**config.mk**
```make
export PLATFORM = ihp-sg13g2
export DESIGN_NAME = nim_frame_renderer_flat
export DESIGN_NICKNAME = d
export VERILOG_FILES = /design/src/rtl/nim_frame_renderer_if.sv /design/src/rtl/nim_frame_renderer.sv /design/src/flat_wrapper.sv
export SDC_FILE = /design/constraint.sdc
export NUM_CORES = 1
export LEC_CHECK = 0
export ABC_CLOCK_PERIOD_IN_PS = 1450
export BUFFER_PORTS_ARGS = -buffer_cell sg13g2_buf_2
export CORE_MARGIN = 35
export CORE_UTILIZATION = 40
export DETAILED_ROUTE_END_ITERATION = 16
export GPL_TIMING_DRIVEN = 0
export PLACE_DENSITY = 0.65
export SETUP_SLACK_MARGIN = 0.3
export SYNTH_ARGS = -nofsm -noshare
export SYNTH_HDL_FRONTEND = slang
export SYNTH_SLANG_ARGS = --single-unit
```
**constraint.sdc**
```tcl
create_clock -name clk -period 1.45 [get_ports clk]
set_input_delay 0.29 -clock clk [delete_from_list [all_inputs] [get_ports clk]]
set_output_delay 0.29 -clock clk [all_outputs]
set_load 0.1 [all_outputs]
```
**src/rtl/nim_frame_renderer_if.sv**
```systemverilog
// Game-state update channel between the Nim game logic (master) and the
// frame renderer (slave): a valid/ready handshake carrying one full state.
interface nim_frame_renderer_if #(
  parameter int CNT_W = 4
);
  logic                  upd_valid;
  logic                  upd_ready;
  logic [0:3][CNT_W-1:0] pile_cnt;
  logic [1:0]            sel_pile;
  logic                  player;
  logic                  game_over;

  modport master (
    output upd_valid, pile_cnt, sel_pile, player, game_over,
    input  upd_ready
  );

  modport slave (
    input  upd_valid, pile_cnt, sel_pile, player, game_over,
    output upd_ready
  );
endinterface

```
**src/rtl/nim_frame_renderer.sv**
```systemverilog
// Renders the Nim board into an 8x8 RGB back buffer one column per cycle and
// publishes it to the front buffer only on a display frame boundary.
module nim_frame_renderer #(
  parameter int NUM_PILES = 4,
  parameter int BLINK_DIV = 25_000_000,
  parameter int CNT_W     = 4
) (
  input  logic                  clk,
  input  logic                  reset,
  nim_frame_renderer_if.slave   upd,
  input  logic [2:0]            i_col_num,
  output logic [0:7][7:0]       o_image_red,
  output logic [0:7][7:0]       o_image_green,
  output logic [0:7][7:0]       o_image_blue,
  output logic                  o_frame_swap
);

  localparam int BLINK_W = (BLINK_DIV > 1) ? $clog2(BLINK_DIV) : 1;

  typedef enum logic [1:0] {
    S_IDLE      = 2'd0,
    S_RENDER    = 2'd1,
    S_WAIT_SYNC = 2'd2
  } state_t;

  state_t r_state;
  state_t w_state_nxt;

  logic w_upd_ready;
  logic w_accept;
  logic w_rerender;
  logic w_render_we;
  logic w_swap;
  logic w_boundary;
  logic w_blink_wrap;

  logic [2:0]         r_col;
  logic [2:0]         r_col_num_q;
  logic [BLINK_W-1:0] r_blink_cnt;
  logic               r_blink_phase;
  logic               r_blink_pending;

  logic [0:3][CNT_W-1:0] r_pile_cnt;
  logic [1:0]            r_sel_pile;
  logic                  r_player;
  logic                  r_game_over;
  logic                  r_render_phase;

  logic [0:7][7:0] r_back_red;
  logic [0:7][7:0] r_back_green;
  logic [0:7][7:0] r_back_blue;
  logic [0:7][7:0] r_front_red;
  logic [0:7][7:0] r_front_green;
  logic [0:7][7:0] r_front_blue;
  logic            r_frame_swap;

  logic [1:0] w_pile;
  logic [7:0] w_mask;
  logic       w_shown;
  logic       w_selected;
  logic [7:0] w_col_red;
  logic [7:0] w_col_green;
  logic [7:0] w_col_blue;

  // Bottom-up bar of stones; any count of 8 or more fills the column.
  function automatic logic [7:0] col_mask(input logic [CNT_W-1:0] cnt);
    logic [7:0] m;
    for (int i = 0; i < 8; i++) begin
      m[i] = (int'(cnt) > i);
    end
    return m;
  endfunction

  assign w_boundary   = (r_col_num_q == 3'd7) && (i_col_num == 3'd0);
  assign w_blink_wrap = (r_blink_cnt == BLINK_W'(BLINK_DIV - 1));

  // ---------------------------------------------------------------------------
  // Control FSM
  // ---------------------------------------------------------------------------
  always_ff @(posedge clk) begin
    if (reset) begin
      r_state <= S_IDLE;
    end else begin
      r_state <= w_state_nxt;
    end
  end

  // NOTE: every output of this block gets a default before the case, so no
  // path leaves a signal unassigned and no latch is inferred.
  always_comb begin
    w_state_nxt = r_state;
    w_upd_ready = 1'b0;
    w_accept    = 1'b0;
    w_rerender  = 1'b0;
    w_render_we = 1'b0;
    w_swap      = 1'b0;
    unique case (r_state)
      S_IDLE: begin
        w_upd_ready = 1'b1;
        if (upd.upd_valid) begin
          w_accept    = 1'b1;
          w_state_nxt = S_RENDER;
        end else if (r_blink_pending) begin
          w_rerender  = 1'b1;
          w_state_nxt = S_RENDER;
        end
      end
      S_RENDER: begin
        w_render_we = 1'b1;
        if (r_col == 3'd7) begin
          w_state_nxt = S_WAIT_SYNC;
        end
      end
      S_WAIT_SYNC: begin
        if (w_boundary) begin
          w_swap      = 1'b1;
          w_state_nxt = S_IDLE;
        end
      end
      default: w_state_nxt = S_IDLE;
    endcase
  end

  assign upd.upd_ready = w_upd_ready;

  // ---------------------------------------------------------------------------
  // Captured game state and render column index
  // ---------------------------------------------------------------------------
  // NOTE: sequential state uses non-blocking assignments so every register
  // samples the pre-edge values regardless of statement order.
  always_ff @(posedge clk) begin
    if (reset) begin
      r_pile_cnt     <= '0;
      r_sel_pile     <= '0;
      r_player       <= 1'b0;
      r_game_over    <= 1'b0;
      r_render_phase <= 1'b0;
      r_col          <= '0;
      r_col_num_q    <= '0;
    end else begin
      r_col_num_q <= i_col_num;
      if (w_accept) begin
        r_pile_cnt  <= upd.pile_cnt;
        r_sel_pile  <= upd.sel_pile;
        r_player    <= upd.player;
        r_game_over <= upd.game_over;
      end
      if (w_accept || w_rerender) begin
        r_render_phase <= r_blink_phase;
        r_col          <= '0;
      end else if (w_render_we) begin
        r_col <= r_col + 3'd1;
      end
    end
  end

  // ---------------------------------------------------------------------------
  // Blink divider; a wrap in the same cycle as a render start keeps pending
  // set, so the toggled phase is rendered on the following pass.
  // ---------------------------------------------------------------------------
  always_ff @(posedge clk) begin
    if (reset) begin
      r_blink_cnt     <= '0;
      r_blink_phase   <= 1'b0;
      r_blink_pending <= 1'b0;
    end else begin
      r_blink_cnt <= w_blink_wrap ? '0 : r_blink_cnt + 1'b1;
      if (w_blink_wrap) begin
        r_blink_phase <= ~r_blink_phase;
      end
      if (w_blink_wrap && !r_game_over) begin
        r_blink_pending <= 1'b1;
      end else if (w_accept || w_rerender) begin
        r_blink_pending <= 1'b0;
      end
    end
  end

  // ---------------------------------------------------------------------------
  // Column colouring
  // ---------------------------------------------------------------------------
  assign w_pile     = r_col[2:1];
  assign w_mask     = col_mask(r_pile_cnt[w_pile]);
  assign w_shown    = (int'(w_pile) < NUM_PILES);
  assign w_selected = (w_pile == r_sel_pile);

  always_comb begin
    w_col_red   = '0;
    w_col_green = '0;
    w_col_blue  = '0;
    if (w_shown) begin
      if (r_game_over) begin
        w_col_green = w_mask;
      end else if (w_selected) begin
        w_col_green = r_render_phase ? 8'h00 : w_mask;
      end else if (r_player) begin
        w_col_blue = w_mask;
      end else begin
        w_col_red = w_mask;
      end
    end
  end

  // ---------------------------------------------------------------------------
  // Back and front buffers
  // ---------------------------------------------------------------------------
  // NOTE: the buffers are small flop arrays that must read as a blank image
  // straight out of reset, so they are reset like any other register.
  always_ff @(posedge clk) begin
    if (reset) begin
      r_back_red    <= '0;
      r_back_green  <= '0;
      r_back_blue   <= '0;
      r_front_red   <= '0;
      r_front_green <= '0;
      r_front_blue  <= '0;
      r_frame_swap  <= 1'b0;
    end else begin
      r_frame_swap <= w_swap;
      if (w_render_we) begin
        r_back_red[r_col]   <= w_col_red;
        r_back_green[r_col] <= w_col_green;
        r_back_blue[r_col]  <= w_col_blue;
      end
      if (w_swap) begin
        r_front_red   <= r_back_red;
        r_front_green <= r_back_green;
        r_front_blue  <= r_back_blue;
      end
    end
  end

  assign o_image_red   = r_front_red;
  assign o_image_green = r_front_green;
  assign o_image_blue  = r_front_blue;
  assign o_frame_swap  = r_frame_swap;

endmodule

```
**src/flat_wrapper.sv**
```systemverilog
// flat-port wrapper written by rule: the top's interface ports become plain ports
module nim_frame_renderer_flat 
#(
  parameter int NUM_PILES = 4,
  parameter int BLINK_DIV = 25_000_000,
  parameter int CNT_W     = 4
)
  (clk, reset, i_col_num, o_image_red, o_image_green, o_image_blue, o_frame_swap, upd_upd_valid, upd_pile_cnt, upd_sel_pile, upd_player, upd_game_over, upd_upd_ready);
  nim_frame_renderer_if #(.CNT_W(CNT_W)) upd_i ();
  input  logic clk;
  input  logic reset;
  input  logic [2:0] i_col_num;
  output logic [0:7][7:0] o_image_red;
  output logic [0:7][7:0] o_image_green;
  output logic [0:7][7:0] o_image_blue;
  output logic o_frame_swap;
  input wire logic [$bits(upd_i.upd_valid)-1:0] upd_upd_valid;
  input wire logic [$bits(upd_i.pile_cnt)-1:0] upd_pile_cnt;
  input wire logic [$bits(upd_i.sel_pile)-1:0] upd_sel_pile;
  input wire logic [$bits(upd_i.player)-1:0] upd_player;
  input wire logic [$bits(upd_i.game_over)-1:0] upd_game_over;
  output wire logic [$bits(upd_i.upd_ready)-1:0] upd_upd_ready;
  assign upd_i.upd_valid = upd_upd_valid;
  assign upd_i.pile_cnt = upd_pile_cnt;
  assign upd_i.sel_pile = upd_sel_pile;
  assign upd_i.player = upd_player;
  assign upd_i.game_over = upd_game_over;
  assign upd_upd_ready = upd_i.upd_ready;
  nim_frame_renderer #(.NUM_PILES(NUM_PILES), .BLINK_DIV(BLINK_DIV), .CNT_W(CNT_W)) u_core (.clk(clk), .reset(reset), .upd(upd_i), .i_col_num(i_col_num), .o_image_red(o_image_red), .o_image_green(o_image_green), .o_image_blue(o_image_blue), .o_frame_swap(o_frame_swap));
endmodule
```
# After elaboration in Yosys (flattened, before gate mapping)
# Index checks and enable logic that the tools add are counted.
dict set report classes {
  reduce_logical 11
  n_mux 33
  bitwise_logic 3
  eq_ne 9
  n_addsub 2
  n_lt_le_gt_ge 11
}
# operator n
set op_table {}
lappend op_table {{$bwmux 64} 3}
lappend op_table {{$mux 8} 10}
lappend op_table {{$add 25x1->25 const B} 1}
lappend op_table {{$eq 25x25->1 const B} 1}
lappend op_table {{$demux 8 s3} 1}
lappend op_table {{$gt 4x3->1 const B} 4}
lappend op_table {{$mux 1} 11}
lappend op_table {{$bmux 4 s2} 1}
lappend op_table {{$gt 4x1->1 const B} 2}
lappend op_table {{$gt 4x2->1 const B} 2}
lappend op_table {{$mux 2} 4}
lappend op_table {{$mux 4} 2}
lappend op_table {{$eq 3x3->1 const B} 2}
lappend op_table {{$pmux 2 s3} 1}
lappend op_table {{$ge 4x4->1 const B} 1}
lappend op_table {{$lt 4x1->1 const B} 1}
lappend op_table {{$ne 2x1->1 const B} 2}
lappend op_table {{$not 3->4} 1}
lappend op_table {{$reduce_or 2->1} 2}
lappend op_table {{$add 3x1->3 const B} 1}
lappend op_table {{$ge 3x3->1 const B} 1}
lappend op_table {{$logic_and 1x1->1} 3}
lappend op_table {{$logic_not 3->1} 1}
lappend op_table {{$ne 3x2->1 const B} 1}
lappend op_table {{10 further kinds} 10}
dict set report totals {
  inputBits 26
  ff_bits 441
  word_cells 132
}

# Logic depth before layout (Yosys ltp)
# Gate-level depths: netlist of run 1.
dict set report depth {
  ltp_word 9
  ltp_mapped 9
  depth_no_buf 5
}

# Worst setup path after synthesis of run 1
# No wires, ideal clock.
dict set report synth_timing {
  path_kind {reg-to-reg}
  from {reg u_core.r_state[1]}
  to {reg u_core.r_game_over}
  path_buffers 2
  period_less_slack_ns 1.591
  t_arrival_ns 1.465
  setup_slack_ns -0.141
  setup_time_ns 0.126
  required_ns 1.324
  path_stages_with_launch 7
  path_cell_list {dfrbpq_1 -> buf_2 -> nor2_1 -> and2_1 -> buf_1 -> nand2_1 -> a21oi_1}
}
dict set report synth_via {
  elab_chain_len 2
}
# element line_no
set synth_lines {}
lappend synth_lines {{start: declaration} nim_frame_renderer.sv:26} ;# state_t r_state;
lappend synth_lines {{start signal: assignment} nim_frame_renderer.sv:84} ;# r_state <= w_state_nxt;
lappend synth_lines {{$logic_not 2->1} nim_frame_renderer.sv:97} ;# unique case (r_state)
lappend synth_lines {{$mux 1} nim_frame_renderer.sv:97}
lappend synth_lines {{end signal: assignment} nim_frame_renderer.sv:146} ;# r_game_over <= upd.game_over;
lappend synth_lines {{end: declaration} nim_frame_renderer.sv:46} ;# logic r_game_over;
# No other way between the ends.
# A chain may end at the register's enable or synchronous reset.

# Worst setup path after layout of run 1
dict set report layout_timing {
  from {reg u_core.r_col[1]}
  to {reg u_core.r_back_blue[63] (netlist bit)}
}
dict set report layout_via {
  elab_chain_len 9
}
# element line_no
set layout_lines {}
lappend layout_lines {{start: declaration} nim_frame_renderer.sv:37} ;# logic [2:0] r_col;
lappend layout_lines {{start signal: assignment} nim_frame_renderer.sv:152} ;# r_col <= r_col + 3'd1;
lappend layout_lines {{$not 2->3 (not written as such)} nim_frame_renderer.sv:183} ;# assign w_mask = col_mask(r_pile_cnt[w_pile]);
lappend layout_lines {{$bmux 4 s2} nim_frame_renderer.sv:183}
lappend layout_lines {{$mux 4 (not written as such) (2 in a row)} nim_frame_renderer.sv:183}
lappend layout_lines {{$gt 4x3->1} nim_frame_renderer.sv:69} ;# m[i] = (int'(cnt) > i);
lappend layout_lines {{$mux 8} nim_frame_renderer.sv:196} ;# end else if (r_player) begin
lappend layout_lines {{$mux 8} nim_frame_renderer.sv:194} ;# end else if (w_selected) begin
lappend layout_lines {{$mux 8} nim_frame_renderer.sv:192} ;# if (r_game_over) begin
lappend layout_lines {{$bwmux 64 (*)} nim_frame_renderer.sv:223} ;# r_back_blue[r_col] <= w_col_blue;
lappend layout_lines {{end signal: indexed assignment} nim_frame_renderer.sv:223}
lappend layout_lines {{end: declaration} nim_frame_renderer.sv:51} ;# logic [0:7][7:0] r_back_blue;
# Mark *: on every way between the ends. The rest lies on a longest branch, timed or not. The select of a mux whose other input is x is not followed.

==> results of run 1 <==
[routing by layer]
| metal | track usage | part of all wire | up-vias |
|---|---|---|---|
| Metal1 | - | - | 8395 |
| Metal2 | 0.226 | 0.51 | 8355 |
| Metal3 | 0.146 | 0.41 | 887 |
| Metal4 | 0.00897 | 0.086 | 21 |
| Metal5 | 0 | 0.00095 | - |
[layout make-up]
cell class                      instances  area, um^2  share of cell area
Clock inverter                          1        5.44           0.0000998
Sequential cell                       441       21600               0.397
Inverter                               10        61.7             0.00113
Timing Repair Buffer                  532        9270               0.170
Buffer                                159        3630              0.0665
Multi-Input combinational cell       1301       13700               0.252
Clock buffer                           66        2990              0.0549
Tie cell                              441        3200              0.0587
[stage by stage]
step / hold slack, ns / TNS, ns
floorplan: 0.273 / 0
global placement: 0.280 / -62.71
detailed placement: 0.286 / -210.67
CTS: 0.122 / -0.00442
global route: 0.118 / -13.90
finish: 0.162 / -4.35
[sequential cells by signal, indices dropped and copies added (netlist names), 2 cells and up]
name	count
u_core.o_image_blue	64
u_core.o_image_green	64
u_core.o_image_red	64
u_core.r_back_blue	64
u_core.r_back_green	64
u_core.r_back_red	64
u_core.r_blink_cnt	25
u_core.r_col	3
u_core.r_col_num_q	3
u_core.r_pile_cnt	16
u_core.r_sel_pile	2
u_core.r_state	2
[worst min-delay path by stage]
stage | cells after the start | slack, ns | from | end
3_3_place_gp | 2 | 0.28 | u_core.r_back_green[51] | u_core.o_image_green[51]
2_1_floorplan | 2 | 0.27 | u_core.r_back_red[0] | u_core.o_image_red[0]
3_5_place_dp | 2 | 0.29 | u_core.r_back_red[3] | u_core.o_image_red[3]
6_report | 2 | 0.16 | i_col_num[0] | u_core.r_col_num_q[0]
4_1_cts | 2 | 0.12 | i_col_num[0] | u_core.r_col_num_q[0]
5_1_grt | 2 | 0.12 | i_col_num[1] | u_core.r_col_num_q[1]
[cells in the mapped netlist, types with 5 or more instances]
master      n
nand2_1   580
dfrbpq_1  441
a21oi_1   286
nor2_1    166
a22oi_1   120
buf_1      78
buf_2      64
nor2_2     18
xnor2_1    17
a21oi_2    13
buf_4      13
nand3_1    13
nor2b_1    12
xor2_1     12
inv_1      10
nand4_1     9
nand2b_1    7
nor4_1      7
nor3_1      6
o21ai_1     5
or2_1       5
[cells by family (layout without fill, tap and decap cells)]
| logic type | count (synthesis) | count (layout) | synth area share |
|---|---|---|---|
| flip-flops | 441 | 441 | 0.630 |
| other | 1 | 441 | 0.000212 |
| AND/OR/NAND/NOR | 843 | 843 | 0.188 |
| buffers and inverters | 169 | 768 | 0.0445 |
| XOR/XNOR | 29 | 29 | 0.0123 |
| AO/OA/AOI/OAI | 425 | 425 | 0.121 |
| multiplexers | 4 | 4 | 0.00444 |
[critical path, stage by stage (launching register included)]
cell and delay [ns]:
dfrbpq_2 0.19, buf_16 0.08, buf_16 0.07, buf_1 0.08
buf_8 0.08, buf_16 0.07, nor3_2 0.13, buf_1 0.11
buf_1 0.08, buf_1 0.07, and2_1 0.12, buf_8 0.10
buf_16 0.08, nand2_1 0.07, a21oi_1 0.09
[cell usage in the layout (no fill, tap or decap), drive strengths merged]
master  count
buf       757
xnor2      17
or2         5
nand2b      7
o21ai       5
xor2       12
tiehi     441
nor2b      13
nand4       9
nor2      184
nor3        9
inv        11
nor4       10
a22oi     120
and3        2
or3         1
or4         2
a21o        1
and2        4
a21oi     299
nand2     584
dfrbpq    441
mux4        4
nand3      13
[power by group]
group	switching, mW	internal [mW]
registers	0.0250	16.6
logic	0.833	0.653
clock network	3.66	6.62
[timing repair]
item                       in CTS  in global routing
setup endpoints to repair     438                436
resized for setup             533                776
setup buffers                  80                 88
pin swaps                     108                270
==> summary.md, run 1 <==
| Metric | Value |
|---|---|
| Bufs on Longest Clock Path | `3` |
| Post-route DRC | `0` |
| Worst r2r dst | `u_core.r_back_blue[63]` |
| Vias in the first global route | `16619` |
| Reg2reg start | `u_core.r_col[1]` |
| Final HPWL DP | `74400 um` |
| Cells after synthesis | `1912` |
| Predominant post-synthesis flop cell | `dfrbpq_1` |
| GPL Wtd Cong | `0.532` |
| Post-synthesis cell type count | `34` |
| Gr ovfl total | `0` |
| Worst Clk Skew | `0.0123 ns` |
| Largest net degree at the start of global routing | `11` |
| Failing checks | `setup timing` |
| Worst vdd ir | `7350 uV` |
| Metal3 routed WL | `44200 um` |
| Pre-antenna DRT Iters | `5` |
| Final WL | `109000 um` |
| Antenna Nets Post-Route | `0` |
| Synth Register Bits | `441` |
| DR iter-0 viols | `1302` |
| Hold Crit Class | `input pin to flip-flop` |
| Area grow syn2layout | `58.9%` |
| Placed Area | `0.0406 mm^2` |
| Crit-path max FO | `8` |
| Final Core Density | `0.648` |
| Leakage power | `2420 nW` |
| CP required | `1.60 ns` |
| Core footprint | `0.0841 mm^2` |
| Final setup fails | `130` |
| Port Buf Inserts | `218` |
| Period utilization | `1.07` |
| Cell Area, Synth | `0.0343 mm^2` |
| Metal2 WL | `55400 um` |
| Drt wl/cell | `36.9 um` |
| Minimum clock period | `1.56 ns` |
| Worst Setup SP | `u_core.r_col[1]` |
| Fraction of layout cells with a size suffix above 1 | `0.424` |
| FP Rows | `76` |
| Cell count after placement | `2715` |
| Reg2Reg Setup Slack | `-0.11 ns` |
| Worst rel slew slack | `0.861` |
| R2r worst-path depth | `14` |
| WL Metal4 | `9340 um` |
| Crit. End Element | `flip-flop` |
| Dominant cells by area after synthesis | `dfrbpq_1 (63%), nand2_1 (12%), a21oi_1 (7.6%)` |
| Die Span Y | `363 um` |
| Startpoint Class | `flip-flop` |
| Outcome | `finished, violations left` |
| Synth Area per Inst | `17.9 um^2` |
| Worst-Skew Late Latency | `0.30 ns` |
| DR vias | `17658` |
| Post-synth top area share | `0.630` |
| H-tree depth | `3` |
| Warnings from Yosys | `1` |
| Layout Cells excl Fill | `2951` |
| Num CTS Buffers | `65` |
| Number of diodes | `0` |
| CTS tree | `done` |
| Reported max-cap violation count | `0` |
| Cell taking the most area after synthesis | `dfrbpq_1` |
| Max-fanout violation count | `0` |
| Power Density | `520 mW/mm^2` |
| Cts hold-fix bufs | `0` |
| Slew Limit Fails | `0` |
| Placement Setup Slack | `-0.779 ns` |
| Fin nets | `2977` |
| RSZ-0062 raised after global routing | `yes` |
| Design Power | `28.4 mW` |
| CTS root buffer | `buf_16` |
| Setup crit end | `u_core.r_back_blue[63]` |
| Design area | `0.0545 mm^2` |
| All-Layer GR Usage | `0.0931` |
| Tapcells | `0` |
| Die W | `363 um` |
| Final hold vios | `0` |
| First-pass GRT wire length | `138000 um` |
| Clock Pin Slew Worst Setup and Hold Paths | `0.03 ns` |
| Crit path kind | `flip-flop to flip-flop` |
| Clock sink count | `441` |
| Initial Utilization | `0.408` |
| Critical path arrival | `1.71 ns` |
| Initial antenna violation count | `1` |
| Final Worst Setup Slack | `-0.108 ns` |
| Worst slew pin tran | `0.349 ns` |
| Register area share after synthesis | `0.630` |
| I/O pins | `220` |
| Die area | `0.132 mm^2` |
| Maximum clock frequency | `642 MHz` |
| Vias per Instance | `5.98` |
| Fill cell count | `3673` |
No activity file was read; power rests on OpenSTA's default activity.
==> run 2, diff against run 1 <==
==> constraint.sdc (replaced) <==
create_clock -name clk -period 1.45 [get_ports clk]
set_input_delay 0.29 -clock clk [delete_from_list [all_inputs] [get_ports clk]]
set_output_delay 0.29 -clock clk [all_outputs]
set_load 0.005 [all_outputs]
==> summary.md, run 2 (synthesis results as in run 1) <==
| Metric | Value |
|---|---|
| Design Power | `28.2 mW (was 28.4 mW)` |
| Period utilization | `1.10 (was 1.07)` |
| Hold Crit Class | `input pin to flip-flop (unchanged)` |
| CP required | `1.61 ns (was 1.60 ns)` |
| First-pass GRT wire length | `140000 um (was 138000 um)` |
| Max-fanout violation count | `0 (unchanged)` |
| Worst slew pin tran | `0.369 ns (was 0.349 ns)` |
| Fin nets | `2947 (was 2977)` |
| DR iter-0 viols | `1232 (was 1302)` |
| Area occupied by multi-input gates | `0.0128 mm^2 (was 0.0137 mm^2)` |
| Crit. End Element | `flip-flop (unchanged)` |
| Post-route DRC | `0 (unchanged)` |
| Hold Path End | `u_core.r_col_num_q[0] (unchanged)` |
| Final Core Density | `0.614 (was 0.648)` |
| Final setup fails | `160 (was 130)` |
| Most frequent cells in the layout | `tiehi (441), dfrbpq_1 (432), nand2_1 (392), buf_2 (286), nand2_2 (192) (was tiehi (441), dfrbpq_1 (430), nand2_2 (309), nand2_1 (275), buf_2 (268))` |
| Hold path depth | `2 (unchanged)` |
| Final hold vios | `0 (unchanged)` |
| Clock Pin Slew Worst Setup and Hold Paths | `0.03 ns (about the same)` |
| Number of diodes | `0 (unchanged)` |
| Fill cell count | `3978 (was 3673)` |
| GPL Wtd Cong | `0.542 (was 0.532)` |
| Cts hold-fix bufs | `0 (unchanged)` |
| Core footprint | `0.0841 mm^2 (unchanged)` |
| Port Buf Inserts | `218 (unchanged)` |
| Commonest non-fill, non-tap cell in the layout | `tiehi (unchanged)` |
| Crit path kind | `flip-flop to flip-flop (unchanged)` |
| RSZ-0062 raised after global routing | `yes (unchanged)` |
| Startpoint Class | `flip-flop (unchanged)` |
| Worst Clk Skew | `0.00908 ns (was 0.0123 ns)` |
| Die area | `0.132 mm^2 (unchanged)` |
| Initial Utilization | `0.408 (unchanged)` |
| Die W | `363 um (unchanged)` |
| Min-delay src | `i_col_num[0] (unchanged)` |
| Gr ovfl total | `0 (unchanged)` |
| Initial antenna violation count | `0 (was 1)` |
| Critical path arrival | `1.75 ns (was 1.71 ns)` |
| Reg area | `0.0216 mm^2 (about the same)` |
| Crit-path max FO | `8 (unchanged)` |
| Final HPWL DP | `73800 um (was 74400 um)` |
| Worst-Skew Late Latency | `0.29 ns (was 0.30 ns)` |
| Pre-antenna DRT Iters | `5 (unchanged)` |
| Worst rel slew slack | `0.853 (was 0.861)` |
| Worst r2r dst | `u_core.r_back_blue[62] (was u_core.r_back_blue[63])` |
| Setup TNS | `-10.17 ns (was -4.35 ns)` |
| FP Rows | `76 (unchanged)` |
| Final Worst Setup Slack | `-0.142 ns (was -0.108 ns)` |
| Drt wl/cell | `35.7 um (was 36.9 um)` |
| Largest net degree at the start of global routing | `11 (unchanged)` |
| R2r worst-path depth | `12 (was 14)` |
| Die Span Y | `363 um (unchanged)` |
| Outcome | `finished, violations left (unchanged)` |
| I/O pins | `220 (unchanged)` |
| Num CTS Buffers | `65 (unchanged)` |
| Vias per Instance | `5.89 (was 5.98)` |
| Minimum clock period | `1.59 ns (was 1.56 ns)` |
| Failing checks | `setup timing (unchanged)` |
| Reg2Reg Setup Slack | `-0.14 ns (was -0.11 ns)` |
| Slew Limit Fails | `0 (unchanged)` |
| Reg2reg start | `u_core.r_col[1] (unchanged)` |
| H-tree depth | `3 (unchanged)` |
| Power Density | `546 mW/mm^2 (was 520 mW/mm^2)` |
| CTS tree | `done (unchanged)` |
| Maximum clock frequency | `628 MHz (was 642 MHz)` |
| Fraction of layout cells with a size suffix above 1 | `0.344 (was 0.424)` |
| Clock sink count | `441 (unchanged)` |
| Worst vdd ir | `14700 uV (was 7350 uV)` |
| Final WL | `104000 um (was 109000 um)` |
| Vias in the first global route | `16885 (was 16619)` |
| Cell count after placement | `2714 (was 2715)` |
| CTS root buffer | `buf_16 (unchanged)` |
| Area grow syn2layout | `50.6% (was 58.9%)` |
| Bufs on Longest Clock Path | `3 (unchanged)` |
| All-Layer GR Usage | `0.0943 (was 0.0931)` |
| Layout Cells excl Fill | `2921 (was 2951)` |
| Reported max-cap violation count | `0 (unchanged)` |
| Tapcells | `0 (unchanged)` |
| DR vias | `17219 (was 17658)` |
| Antenna Nets Post-Route | `0 (unchanged)` |
| Leakage power | `2510 nW (was 2420 nW)` |
[run 2: cell types whose count changed in the layout (fill, tap and decap cells not counted), moves of 2 or more]
cell | previous run | this run
buf_8 | 137 | 116
a21oi_1 | 58 | 148
dfrbpq_1 | 430 | 432
nand2_1 | 275 | 392
dfrbpq_2 | 11 | 9
buf_2 | 268 | 286
nor2_2 | 48 | 41
a21oi_2 | 241 | 151
buf_4 | 12 | 25
buf_16 | 199 | 160
nand2_2 | 309 | 192
nor2_1 | 136 | 143
[run 2: worst max-delay path by stage]
| stage | start | to | slack (ns) |
|---|---|---|---|
| after floorplan | u_core.r_col[1] | u_core.r_back_green[44] | 0.26 |
| after global placement | i_col_num[0] | u_core.o_image_green[0] | -0.38 |
| after detailed placement | u_core.r_col[1] | u_core.r_back_green[32] | -0.83 |
| after CTS | u_core.r_col[1] | u_core.r_back_green[0] | -0.03 |
| after global routing | u_core.r_col[1] | u_core.r_back_red[21] | -0.24 |
| final | u_core.r_col[1] | u_core.r_back_blue[62] | -0.14 |
[run 2: cell type report]
| cell class | count | share of cell area |
|---|---|---|
| timing repair buffer | 502 | 0.150 |
| clock inverter | 1 | 0.000105 |
| multi-input combinational | 1301 | 0.248 |
| inverter | 10 | 0.00140 |
| sequential | 441 | 0.418 |
| clock buffer | 66 | 0.0579 |
| tie | 441 | 0.0619 |
| buffer | 159 | 0.0623 |
[run 2: repair_timing]
action	4_1_cts	5_1_grt
setup buffers	93	45
resized for setup	541	426
pin swaps	112	117
hold endpoints to repair	0	0
setup endpoints to repair	442	440
[run 2: power breakdown]
group	internal, mW	total [mW]	switching (mW)
logic	0.592	1.37	0.778
clock network	6.62	10.3	3.65
registers	16.6	16.6	0.0248
total	23.8	28.2	4.45
[run 2: per-layer routing]
metal,vias to the layer above,wire [um],global-route usage
Metal4,23,8790,0.00771
Metal3,796,43800,0.150
Metal2,8072,51400,0.227
Metal1,8328,-,-
Metal5,-,210,0
[run 2: through the flow]
step	instance area (um^2)	hold WS [ns]	setup WS, ns
2_1_floorplan	37600	0.273	0.261
3_3_place_gp	39600	0.280	-0.384
3_5_place_dp	40600	0.282	-0.835
4_1_cts	48300	0.125	-0.0268
5_1_grt	51700	0.124	-0.245
6_report	51700	0.161	-0.142
[run 2: worst max-delay path: stages, from the launching register on]
cell	delay (ns)
dfrbpq_2	0.19
buf_16	0.08
buf_16	0.07
buf_16	0.07
mux4_1	0.24
buf_2	0.11
buf_2	0.08
nand3_1	0.11
nand2_2	0.15
buf_8	0.12
buf_16	0.08
a22oi_1	0.06
nor2_1	0.09
